[config.mk]
export PLATFORM = ihp-sg13g2
export DESIGN_NAME = idex_stage
export DESIGN_NICKNAME = d
export VERILOG_FILES = /design/src/rtl/pipeline_pkg.sv /design/src/rtl/hazard_detect.sv /design/src/rtl/idex_stage.sv
export SDC_FILE = /design/constraint.sdc
export NUM_CORES = 1
export LEC_CHECK = 0
export ABC_AREA = 1
export CAP_MARGIN = 25
export CORE_ASPECT_RATIO = 0.7
export CORE_UTILIZATION = 32
export DETAILED_ROUTE_END_ITERATION = 10
export DONT_BUFFER_PORTS = 1
export PLACE_DENSITY = 0.55
export SLEW_MARGIN = 20
export SYNTH_ARGS = -nofsm -noshare
export SYNTH_HDL_FRONTEND = slang
export SYNTH_SLANG_ARGS = --single-unit
[constraint.sdc]
create_clock -name clk -period 2 [get_ports clk]
set_input_delay 0.1 -clock clk [delete_from_list [all_inputs] [get_ports clk]]
set_output_delay 0.1 -clock clk [all_outputs]
set_load 0.05 [all_outputs]
[src/rtl/pipeline_pkg.sv]
// Shared pipeline types: decoded control bundle and ALU opcodes.
// Used by decode, the ID/EX stage register and EX.
package pipeline_pkg;

    localparam logic [4:0] REG_ZERO = 5'd0;

    typedef enum logic [4:0] {
        ALU_ADD  = 5'd0,
        ALU_SUB  = 5'd1,
        ALU_AND  = 5'd2,
        ALU_OR   = 5'd3,
        ALU_XOR  = 5'd4,
        ALU_SLT  = 5'd5,
        ALU_SLL  = 5'd6,
        ALU_SRL  = 5'd7,
        ALU_SRA  = 5'd8,
        ALU_LUI  = 5'd9
    } aluOp_t;

    typedef struct packed {
        aluOp_t aluOp;
        logic   regWrite;
        logic   memRead;
        logic   memWrite;
        logic   memToReg;
    } ctrl_t;

    localparam ctrl_t CTRL_NOP = '0;

endpackage

[src/rtl/hazard_detect.sv]
// Load-use hazard: a load held in ID/EX whose destination a decoding instruction reads.
// Combinational, zero latency; no flow control of its own.
// Register 0 never hazards because it is never written.
module hazard_detect
    import pipeline_pkg::*;
(
    input  logic       exValid,
    input  logic       exMemRead,
    input  logic [4:0] exDestRegister,
    input  logic       idValid,
    input  logic [4:0] idRegisterRs,
    input  logic [4:0] idRegisterRt,
    input  logic       idUsesRt,
    output logic       loadUse
);

    logic rsMatch;
    logic rtMatch;

    assign rsMatch = (exDestRegister == idRegisterRs);
    assign rtMatch = idUsesRt && (exDestRegister == idRegisterRt);

    assign loadUse = exValid && exMemRead && (exDestRegister != REG_ZERO) &&
                     idValid && (rsMatch || rtMatch);

endmodule

[src/rtl/idex_stage.sv]
// ID/EX pipeline register with load-use bubble insertion, WB bypass and stall counting.
// Latency: one cycle from accepting edge to outputs.
// Backpressure: !inExReady holds every output and stalls ID; flush overrides hold.
module idex_stage
    import pipeline_pkg::*;
#(
    parameter int BUS_DATA_WIDTH = 64
) (
    input  logic                      clk,
    input  logic                      reset,
    input  logic                      inValid,
    input  logic [4:0]                inRegisterRs,
    input  logic [4:0]                inRegisterRt,
    input  logic [4:0]                inRegisterRd,
    input  logic                      inUsesRt,
    input  logic [BUS_DATA_WIDTH-1:0] inRsData,
    input  logic [BUS_DATA_WIDTH-1:0] inRtData,
    input  logic [BUS_DATA_WIDTH-1:0] inImm,
    input  ctrl_t                     inCtrl,
    input  logic                      inRegWriteWb,
    input  logic [4:0]                inDestRegisterWb,
    input  logic [BUS_DATA_WIDTH-1:0] inWbData,
    input  logic                      inExReady,
    input  logic                      inFlush,
    output logic                      outValid,
    output logic [4:0]                outRegisterRs,
    output logic [4:0]                outRegisterRt,
    output logic [4:0]                outDestRegisterEx,
    output logic [BUS_DATA_WIDTH-1:0] outRsData,
    output logic [BUS_DATA_WIDTH-1:0] outRtData,
    output logic [BUS_DATA_WIDTH-1:0] outImm,
    output ctrl_t                     outCtrl,
    output logic                      outStallId,
    output logic [31:0]               outStallCount
);

    logic loadUse;
    logic rsBypass;
    logic rtBypass;
    logic insertBubble;

    hazard_detect uHazardDetect (
        .exValid        (outValid),
        .exMemRead      (outCtrl.memRead),
        .exDestRegister (outDestRegisterEx),
        .idValid        (inValid),
        .idRegisterRs   (inRegisterRs),
        .idRegisterRt   (inRegisterRt),
        .idUsesRt       (inUsesRt),
        .loadUse        (loadUse)
    );

    assign outStallId = !inFlush && (!inExReady || loadUse);

    // The register file is written this same edge, so its read data is stale.
    assign rsBypass = inRegWriteWb && (inDestRegisterWb != REG_ZERO) &&
                      (inDestRegisterWb == inRegisterRs);
    assign rtBypass = inRegWriteWb && (inDestRegisterWb != REG_ZERO) &&
                      (inDestRegisterWb == inRegisterRt);

    // Flush wins over hold; an empty decode slot captures as a bubble.
    assign insertBubble = inFlush || (inExReady && (loadUse || !inValid));

    always_ff @(posedge clk) begin
        if (reset) begin
            outValid          <= 1'b0;
            outRegisterRs     <= REG_ZERO;
            outRegisterRt     <= REG_ZERO;
            outDestRegisterEx <= REG_ZERO;
            outRsData         <= '0;
            outRtData         <= '0;
            outImm            <= '0;
            outCtrl           <= CTRL_NOP;
            outStallCount     <= '0;
        end else begin
            if (outStallId && (outStallCount != 32'hFFFF_FFFF)) begin
                outStallCount <= outStallCount + 32'd1;
            end
            if (insertBubble) begin
                outValid          <= 1'b0;
                outRegisterRs     <= REG_ZERO;
                outRegisterRt     <= REG_ZERO;
                outDestRegisterEx <= REG_ZERO;
                outRsData         <= '0;
                outRtData         <= '0;
                outImm            <= '0;
                outCtrl           <= CTRL_NOP;
            end else if (inExReady) begin
                outValid          <= 1'b1;
                outRegisterRs     <= inRegisterRs;
                outRegisterRt     <= inRegisterRt;
                outDestRegisterEx <= inRegisterRd;
                outRsData         <= rsBypass ? inWbData : inRsData;
                outRtData         <= rtBypass ? inWbData : inRtData;
                outImm            <= inImm;
                outCtrl           <= inCtrl;
            end
        end
    end

endmodule

==> reports/metrics.csv, run 1 <==
stage;metric;value;unit
status;status;complete, but fails checks;
status;violations;hold timing;
timing;fin_skew;0.00646;ns
finish;fin_util;0.439;
clock_network;ctsHoldBuffers;176;
pwr;clockPowerShare;0.369;
synth;synth-seq-area-share;0.535;
clock_network;clock_sinks;249;
global_routing;grt.total_usage;0.0977;
route;wl_metal4;2.26;mm
finish;num_antenna_cells;0;
route;vias;12200;
finish;drive_gt1_frac;0.0555;
clock_network;cts_tree;built;
finish;area_growth_syn_to_layout;34.3;%
finish;nNetsFinal;2453;
route;wl_metal2;34.7;mm
global_routing;grt_pass1_vias;12500;
global_routing;overflow;0;
route;dr.pass1.iters;5;
synth;synth.top_cells.by_count;nand2_1 (340), dfrbpq_1 (249), a21oi_1 (235), inv_1 (225), nor2_1 (161);
synth;yosys.area.top_type;dfrbpq_1;
worst_hold_path;worst_hold_path_type;in -> reg;
place;place.gp.congestion;0.617;
timing;fmax;506;MHz
timing;maxSlewViolCount;0;
synth;ys_top_cells_by_area;dfrbpq_1 (53%), nand2_1 (11%), a21oi_1 (9.3%), a22oi_1 (6.1%), inv_1 (5.4%);
clock_network;h-tree-depth;3;
synth;syn_area_per_cell;14.6;sq um
worst_setup_path;crit_path_max_fanout;2;
clock_network;path_clk_slew;0.02;ns
synth;synth.distinct_cells;28;
pwr;comb_power_share;0.064;
route;drc;0;
timing;drv_fanout;0;
synth;syn_inst;1562;
floorplan;row_count;58;
run;max_cap_viol_count;0;
clock_network;clockBufferDepth;3;
clock_network;clock_latency;0.26;ns
timing;maxSlewHeadroom;0.863;
floorplan;num_tap_cells;0;
clock_network;clockRootBuffer;buf_16;
pwr;seq_power_share;0.567;
floorplan;die_width;354;um
synth;yosysMostFrequentCell;nand2_1;
floorplan;die-area;91500;sq um
pwr;swShare;0.180;
worst_setup_path;cp-start-kind;flip-flop;
pwr;p_int;10.3;mW
floorplan;core_area;69900;sq um
route;vias_per_cell;5.66;
pwr;powerDensity;411;nW/um^2
synth;synth_top_area_share;0.535;
timing;fin_ws;0.0220;ns
timing;fin_crit;1.98;ns
pwr;p_leak;2620;nW
floorplan;start_util;0.327;
timing;tightest_slew;0.345;ns
timing;final_hold_viol_count;14;
pwr;switchingPower;2.27;mW
synth;synth_seq_cells;249;
place;pre_cts_slack;-0.140;ns
timing;rsz0062_at_grt;true;
global_routing;grt_max_degree;91;
global_routing;antenna_found_initial;0;
floorplan;ios;542;
timing;timing.final.crit_share;0.989;
route;wirelength;71.2;mm
route;route.metal3.wl;34.2;mm
pwr;ir_worst_vdd;0.00929;V
synth;synth_top_flop_cell;dfrbpq_1;
synth;ys_warn_count;1;
route;wl_per_cell;33.0;um
worst_setup_path;end_kind;primary output;
place;portBuffers;0;
worst_setup_path;cp.arrival;1.88;ns
place;place_hpwl;55.9;mm
floorplan;die_y;258;um
global_routing;grt_pass1_wl;100;mm
route;ant_nets;0;
timing;setup_violations;0;
worst_setup_path;crit_type;reg -> out;
route;drt_first_iter_violations;644;
synth;netlist_area;22800;sq um
timing;hold_ws;-0.110;ns
clock_network;cts_made_buffers;41;
worst_setup_path;cp.required;1.90;ns
routing by layer:
metal   GRT usage  up-vias  share of wire
Metal5          0        -        0.00095
Metal4    0.00190        7          0.032
Metal3      0.171      314           0.48
Metal2      0.224     5741           0.49
Metal1          -     6165              -
flip-flops by register name, indices dropped and copies added, names as in the netlist:
| register | flops |
|---|---|
| outCtrl | 9 |
| outStallCount | 32 |
| outRegisterRt | 5 |
| outDestRegisterEx | 5 |
| outRsData | 64 |
| outRtData | 64 |
| outValid | 1 |
| outImm | 64 |
| outRegisterRs | 5 |
worst paths after layout:
kind / depth (start not counted) / startpoint / endpoint / slack (ns)
setup / recovery: 19 / outStallCount[2] / outStallCount[2] / 0.02
setup reg to reg: 16 / outStallCount[2] / outStallCount[3] / 0.03
hold / removal: 1 / reset / outStallCount[13] / -0.11
hold reg to reg: 2 / outStallCount[8] / outStallCount[8] / 0.33
layout make-up:
| cell class | instances | area [sq um] |
|---|---|---|
| clock buffers | 42 | 1910 |
| clock inverters | 1 | 5.44 |
| fillers | 4240 | 39200 |
| inverters | 227 | 1250 |
| multi-input cells | 975 | 8510 |
| flip-flops and latches | 249 | 12200 |
| tie cells | 249 | 1810 |
| repair buffers | 418 | 4970 |
repair_timing:
item,in CTS,in global routing
setup buffers,7,33
hold endpoints to repair,102,14
resized for setup,2,31
pin swaps,3,28
cloned,0,0
endpoints found under the setup margin,32,34
cells in the final DEF, fill, tap and decap left out, types with 3 or more instances in the layout:
| master | n |
|---|---|
| tiehi | 249 |
| dfrbpq_2 | 5 |
| dfrbpq_1 | 244 |
| o21ai_1 | 14 |
| nor2b_1 | 6 |
| a22oi_1 | 129 |
| nor4_1 | 3 |
| nor3_2 | 6 |
| nand4_1 | 10 |
| inv_1 | 225 |
| xnor2_1 | 14 |
| nand2_2 | 11 |
| buf_2 | 15 |
| a21oi_1 | 233 |
| nor2_1 | 155 |
| buf_1 | 211 |
| nor2_2 | 9 |
| a21oi_2 | 12 |
| nand2_1 | 339 |
| xor2_1 | 12 |
| nor3_1 | 5 |
| buf_8 | 11 |
| buf_16 | 45 |
| nand3_1 | 10 |
| dlygate4sd3_1 | 176 |
power groups by stage:
stage	Combinational, mW	Clock [mW]	Sequential (mW)
5_1_grt	0.893	4.89	7.15
3_5_place_dp	0.545	0	7.20
2_1_floorplan	0.392	0	7.17
4_1_cts	0.759	4.71	7.14
6_report	0.808	4.65	7.14
3_3_place_gp	0.540	0	7.20
cell families (layout without fill, tap and decap cells):
group / after synthesis / in the layout / share of synthesized area
AO/OA/AOI/OAI: 389 / 389 / 0.167
XOR/XNOR: 26 / 26 / 0.0165
buffers and inverters: 337 / 688 / 0.0947
flip-flops: 249 / 249 / 0.535
other: 1 / 249 / 0.000318
AND/OR/NAND/NOR: 560 / 560 / 0.187
critical path, stage by stage, from the launching register on:
cell	delay, ns
dfrbpq_2	0.20
buf_1	0.07
buf_1	0.07
buf_1	0.08
buf_1	0.07
buf_1	0.08
buf_1	0.08
buf_1	0.07
buf_1	0.06
buf_1	0.07
buf_1	0.07
buf_1	0.06
buf_1	0.06
buf_1	0.07
buf_1	0.07
buf_1	0.08
buf_1	0.08
buf_1	0.07
buf_1	0.07
buf_2	0.16
through the flow:
stage	instances	total power [mW]	TNS [ns]	hold slack [ns]	instance area, sq um
3_3_place_gp	1903	7.74	-0.0151	0.161	25300
4_1_cts	2129	12.6	0	-0.153	30200
3_5_place_dp	1903	7.74	-2.57	0.160	25300
5_1_grt	2161	12.9	-2.65	-0.146	30600
6_report	2161	12.6	0	-0.110	30600
2_1_floorplan	1810	7.56	-0.462	0.214	24600
(Power assumes the default switching activity.)
==> inputs of run 2 (changes only) <==
--- a/config.mk
+++ b/config.mk
@@ -8,9 +8,11 @@
 export ABC_AREA = 1
 export CAP_MARGIN = 25
+export CELL_PAD_IN_SITES_DETAIL_PLACEMENT = 1
+export CELL_PAD_IN_SITES_GLOBAL_PLACEMENT = 1
 export CORE_ASPECT_RATIO = 0.7
-export CORE_UTILIZATION = 32
+export CORE_UTILIZATION = 35
 export DETAILED_ROUTE_END_ITERATION = 10
 export DONT_BUFFER_PORTS = 1
-export PLACE_DENSITY = 0.55
+export PLACE_DENSITY = 0.72
 export SLEW_MARGIN = 20
 export SYNTH_ARGS = -nofsm -noshare
==> constraint.sdc (replaced) <==
create_clock -name clk -period 2 [get_ports clk]
set_input_delay 0.1 -clock clk [delete_from_list [all_inputs] [get_ports clk]]
set_output_delay 0.1 -clock clk [all_outputs]
set_load 0.005 [all_outputs]
==> run 2 against run 1 <==
  * The run ends with fanout limit, setup timing unresolved
  * Cell area decreased by 0.73%
  * Power down 0.66%
  * Sequential cell count unchanged
  * Global-route usage increased by 2.2 points
  * Routed wire length is 14% higher
  * Count of clock-buffer cells in the layout unchanged
  * Die area decreased by 7.6%
  * Via count rose by 5.1%
  * Register-to-register slack got worse by 0.05 ns
  * Cell count decreased by 1.8%
  * Largest cell class unchanged
==> reports/metrics.csv, run 2 (synthesis gave the netlist of run 1 again) <==
stage;metric;value;unit
floorplan;die_y;249;um
worst_setup_path;reg2reg_depth;15;
worst_setup_path;critical_path_buf_inv_count;5;
timing;fin_crit;2.02;ns
worst_hold_path;worst_hold_path_type;in -> reg;
place;placed_area;25100;sq um
route;wl_per_cell;38.3;um
finish;design_area;30400;sq um
route;route.metal3.wl;34.9;mm
floorplan;num_tap_cells;0;
floorplan;die_width;340;um
timing;timing.final.crit_share;1.01;
floorplan;die-area;84600;sq um
worst_setup_path;cp-start-kind;flip-flop;
clock_network;h-tree-depth;3;
route;drt_first_iter_violations;858;
timing;tns;-0.106;ns
timing;fmax;495;MHz
clock_network;clock_latency;0.27;ns
timing;tightest_slew;0.450;ns
worst_setup_path;cpPeakStageDelay;0.24;ns
pwr;ir_worst_vdd;0.00850;V
finish;num_antenna_cells;0;
global_routing;grt_busiest_layer;Metal2;
route;drc;0;
route;ant_nets;0;
run;max_cap_viol_count;0;
worst_setup_path;end_kind;flip-flop;
floorplan;ios;542;
worst_setup_path;worst-path-stages;15;
global_routing;use_metal2;0.303;
worst_hold_path;whs_path_depth;4;
clock_network;clock_sinks;249;
finish;drive_gt1_frac;0.0711;
route;wl_metal2;42.3;mm
global_routing;overflow;0;
timing;drv_fanout;1;
place;portBuffers;0;
timing;hold_ws;0.0539;ns
route;vias_per_cell;6.06;
worst_setup_path;reg2reg_slack;-0.02;ns
global_routing;grt_max_degree;91;
clock_network;cts_tree;built;
global_routing;use_metal4;0.00406;
place;pre_cts_slack;-0.120;ns
finish;area_growth_syn_to_layout;33.3;%
global_routing;grt_use_metal3;0.185;
clock_network;cts_made_buffers;41;
global_routing;grt.total_usage;0.120;
pwr;p_total;12.5;mW
global_routing;grt_pass1_wl;113;mm
worst_setup_path;crit_chain;xnor2_1 -> o21ai_1 -> a221oi_1 -> nand3_1 -> o21ai_1 -> nand4_1 -> buf_1 -> a21oi_2 -> buf_1 -> nand2_2 -> buf_2 -> inv_4 -> buf_8 -> a21oi_2 -> nor2_1;
floorplan;row_count;56;
finish;fill_cells;4490;
finish;final_common_cell;nand2_1;
status;status;complete, but fails checks;
worst_setup_path;crit_family;compound AO/OA/AOI/OAI gates;
timing;final_hold_viol_count;0;
worst_setup_path;crit_type;reg -> reg;
status;violations;fanout limit, setup timing;
route;wl_metal4;3.97;mm
clock_network;clockRootBuffer;buf_16;
timing;maxSlewHeadroom;0.821;
route;wirelength;81.3;mm
finish;nNetsFinal;2415;
worst_setup_path;cp.arrival;2.15;ns
place;place.gp.congestion;0.593;
worst_setup_path;cp.required;2.13;ns
pwr;powerDensity;411;nW/um^2
global_routing;grt_pass1_vias;13100;
pwr;p_leak;2100;nW
finish;mostFrequentLayoutCells;nand2_1 (334), tiehi (249), dfrbpq_1 (245), a21oi_1 (228), inv_1 (225);
clock_network;path_clk_slew;0.03;ns
timing;rsz0062_at_grt;true;
floorplan;start_util;0.354;
timing;maxSlewViolCount;0;
place;place_hpwl;57.2;mm
timing;setup_violations;10;
timing;fin_skew;0.00586;ns
global_routing;antenna_found_initial;0;
route;vias;12900;
worst_setup_path;cp_slowest_cell;dfrbpq_2;
timing;fin_ws;-0.0206;ns
route;dr.pass1.iters;5;
finish;top_regs;outImm x64, outRsData x64, outRtData x64;
floorplan;core_area;64500;sq um
clock_network;clockBufferDepth;3;
worst_setup_path;crit_path_max_fanout;8;
run 2: changes by cell type in the layout (fill, tap and decap cells not counted), moves of 4 or more:
cell and change:
buf_2 +15, a21oi_1 -5, nand2_2 +5, buf_4 +4, nand2_1 -5, buf_1 -58
a21oi_2 +5
run 2: power by group:
group | internal [mW] | switching [mW]
Clock | 3.06 | 1.65
Combinational | 0.371 | 0.453
Sequential | 6.89 | 0.0853
Total | 10.3 | 2.19
run 2: per-layer routing:
metal	up-vias	share of wire
Metal1	6087	-
Metal5	-	0.00052
Metal4	6	0.049
Metal3	464	0.43
Metal2	6299	0.52
run 2: worst register-to-register path, stage by stage, from the launching register on:
cell	delay [ns]
dfrbpq_2	0.24
xnor2_1	0.12
o21ai_1	0.10
a221oi_1	0.16
nand3_1	0.13
o21ai_1	0.07
nand4_1	0.18
buf_1	0.12
a21oi_2	0.15
buf_1	0.12
nand2_2	0.10
buf_2	0.11
inv_4	0.05
buf_8	0.09
a21oi_2	0.06
nor2_1	0.09
run 2: worst paths after layout:
check	start	endpoint
max reg2reg	outDestRegisterEx[0]	outStallCount[3]
min reg2reg	outStallCount[7]	outStallCount[7]
max	outDestRegisterEx[0]	outStallCount[3]
min	inRtData[63]	outRtData[63]
run 2: through the flow:
stage | cells | util
6_report | 2123 | 0.471
5_1_grt | 2123 | 0.471
3_3_place_gp | 1869 | 0.388
3_5_place_dp | 1871 | 0.389
2_1_floorplan | 1810 | -
4_1_cts | 2099 | 0.464
run 2: what timing repair did:
item / CTS / global route
setup buffers: 7 / 24
pin swaps: 2 / 13
resized for setup: 4 / 63
hold buffers: 178 / 1
cloned: 0 / 0
hold endpoints to repair: 104 / 14
setup endpoints to repair: 29 / 151
run 2: cell type report:
type,instances,area [sq um],share of cell area
flip-flops and latches,249,12200,0.401
clock buffers,42,1910,0.0626
repair buffers,380,4680,0.154
clock inverters,1,5.44,0.000179
tie cells,249,1810,0.0594
multi-input cells,975,8580,0.282
inverters,227,1240,0.0409
==> inputs of run 3 (changes only) <==
==> constraint.sdc (replaced) <==
create_clock -name clk -period 2 [get_ports clk]
set_input_delay 0.3 -clock clk [delete_from_list [all_inputs] [get_ports clk]]
set_output_delay 0.3 -clock clk [all_outputs]
set_load 0.005 [all_outputs]
==> run 3 against run 2 <==
  * The flow now finishes without violations
  * Fmax is 5.9% higher
  * Count of clock-buffer cells in the layout stayed put
  * Non-clock buffer count is 190 lower
  * Clock power is 1% lower
  * Register-to-register slack better by 0.11 ns
  * First-iteration DRC count is 28% lower
  * Via count is 12% lower
  * Combinational power is 31% lower
  * Setup slack better by 0.11 ns
  * Critical endpoint is now outStallCount[4]
  * Core utilization is 4.5 points lower
==> reports/metrics.csv, run 3 (synthesis gave the netlist of run 1 again) <==
stage;metric;value;unit
status;status;completed;
floorplan;die-area;84600;sq um
route;vias_per_cell;5.84;
finish;num_antenna_cells;0;
clock_network;clockRootBuffer;buf_16;
global_routing;overflow;0;
route;drt_first_iter_violations;615;
finish;area_growth_syn_to_layout;20.6;%
global_routing;grt_pass1_vias;12000;
place;place_hpwl;57.2;mm
clock_network;cts_made_buffers;41;
timing;final_hold_viol_count;0;
timing;drv_fanout;0;
worst_setup_path;worstReg2RegEnd;outStallCount[4];
worst_setup_path;cp-start-kind;flip-flop;
route;dr.pass1.iters;5;
finish;fill_cells;4627;
worst_setup_path;crit_path_max_fanout;8;
run;max_cap_viol_count;0;
floorplan;die_y;249;um
worst_setup_path;crit_type;reg -> reg;
worst_setup_path;cp.arrival;2.05;ns
floorplan;row_count;56;
route;wirelength;69.0;mm
finish;regArea;12200;sq um
global_routing;grt_pass1_wl;98.5;mm
clock_network;clockBufferDepth;3;
global_routing;grt.total_usage;0.103;
finish;top_regs;outImm x64, outRsData x64, outRtData x64;
clock_network;h-tree-depth;3;
clock_network;cts_tree;built;
timing;rsz0062_at_grt;true;
route;drc;0;
worst_hold_path;worst_hold_path_type;in -> reg;
worst_setup_path;r2r_start;outStallCount[2];
finish;mostFrequentLayoutCells;nand2_1 (330), tiehi (249), dfrbpq_1 (245), a21oi_1 (228), inv_1 (225);
route;ant_nets;0;
floorplan;ios;542;
timing;fmax;524;MHz
place;place.gp.congestion;0.595;
worst_setup_path;cp-endpoint;outStallCount[4];
worst_setup_path;reg2reg_slack;0.09;ns
finish;design_area;27500;sq um
worst_setup_path;end_kind;flip-flop;
timing;maxSlewViolCount;0;
floorplan;core_area;64500;sq um
finish;nNetsFinal;2225;
timing;hold_ws;0.0906;ns
global_routing;antenna_found_initial;0;
place;pre_cts_slack;-0.124;ns
place;portBuffers;0;
place;placed_area;25200;sq um
route;vias;11300;
floorplan;num_tap_cells;0;
global_routing;grt_max_degree;91;
worst_setup_path;critPathLaunch;outStallCount[2];
worst_setup_path;reg2reg_depth;15;
pwr;powerDensity;443;nW/um^2
timing;tightest_slew;0.330;ns
finish;drive_gt1_frac;0.0745;
timing;fin_crit;1.91;ns
timing;fin_ws;0.0913;ns
timing;setup_violations;0;
worst_setup_path;cp.required;2.14;ns
worst_hold_path;worstHoldStart;reset;
timing;timing.final.crit_share;0.954;
route;wl_per_cell;35.7;um
finish;multi_input_area;8560;sq um
clock_network;clock_sinks;249;
pwr;p_leak;2240;nW
floorplan;die_width;340;um
clock_network;clock_latency;0.26;ns
finish;final_common_cell;nand2_1;
timing;fin_skew;0.00505;ns
timing;maxSlewHeadroom;0.868;
pwr;ir_worst_vdd;0.00822;V
floorplan;start_util;0.354;
clock_network;path_clk_slew;0.02;ns
[run 3: cell type report]
type,count,area share
repair buffers,190,0.0651
clock buffers,42,0.0692
clock inverters,1,0.000198
inverters,227,0.0455
flip-flops and latches,249,0.443
tie cells,249,0.0657
multi-input cells,975,0.311
[run 3: worst min-delay path by stage]
stage / slack [ns] / cells past startpoint / endpoint
2_1_floorplan: 0.28 / 2 / outStallCount[3]
3_3_place_gp: 0.31 / 2 / outImm[9]
3_5_place_dp: 0.32 / 2 / outImm[1]
4_1_cts: 0.05 / 1 / outStallCount[10]
5_1_grt: 0.06 / 1 / outStallCount[13]
6_report: 0.09 / 1 / outStallCount[13]
[run 3: worst max-delay path, stage by stage, from the launching register on]
cell,delay (ns)
dfrbpq_2,0.19
inv_2,0.04
nor3_2,0.12
nand4_1,0.17
nor3_2,0.12
nand4_1,0.16
nor3_2,0.11
nand4_1,0.19
nor3_2,0.13
nand3_1,0.14
nand2_2,0.06
buf_8,0.10
inv_8,0.04
buf_16,0.08
a21oi_2,0.07
nor2_2,0.05
[run 3: layer usage]
layer | wire length [um] | track usage | vias up
Metal3 | 32600 | 0.177 | 171
Metal4 | 1450 | 0.000863 | 2
Metal2 | 34900 | 0.242 | 5408
Metal1 | - | - | 5715
Metal5 | 10 | 0 | -
[run 3: power breakdown]
part	switching, mW	internal (mW)
sequential	0.0803	6.89
combinational	0.380	0.187
clock	1.59	3.06
total	2.05	10.1
[run 3: what timing repair did]
item                                    in CTS  in global routing
gates resized for setup                      4                 51
pin swaps                                    6                 22
gates cloned                                 0                  0
setup buffers                                8                 10
endpoints found under the setup margin      25                 72
hold buffers                                 0                  0
[run 3: through the flow]
step	TNS (ns)	util	std cells	power, mW
floorplan	0	-	1810	7.37
global placement	-0.0946	0.390	1873	7.54
detailed placement	-2.01	0.390	1875	7.56
CTS	0	0.421	1926	12.2
global route	-2.60	0.427	1933	12.5
finish	0	0.427	1933	12.2
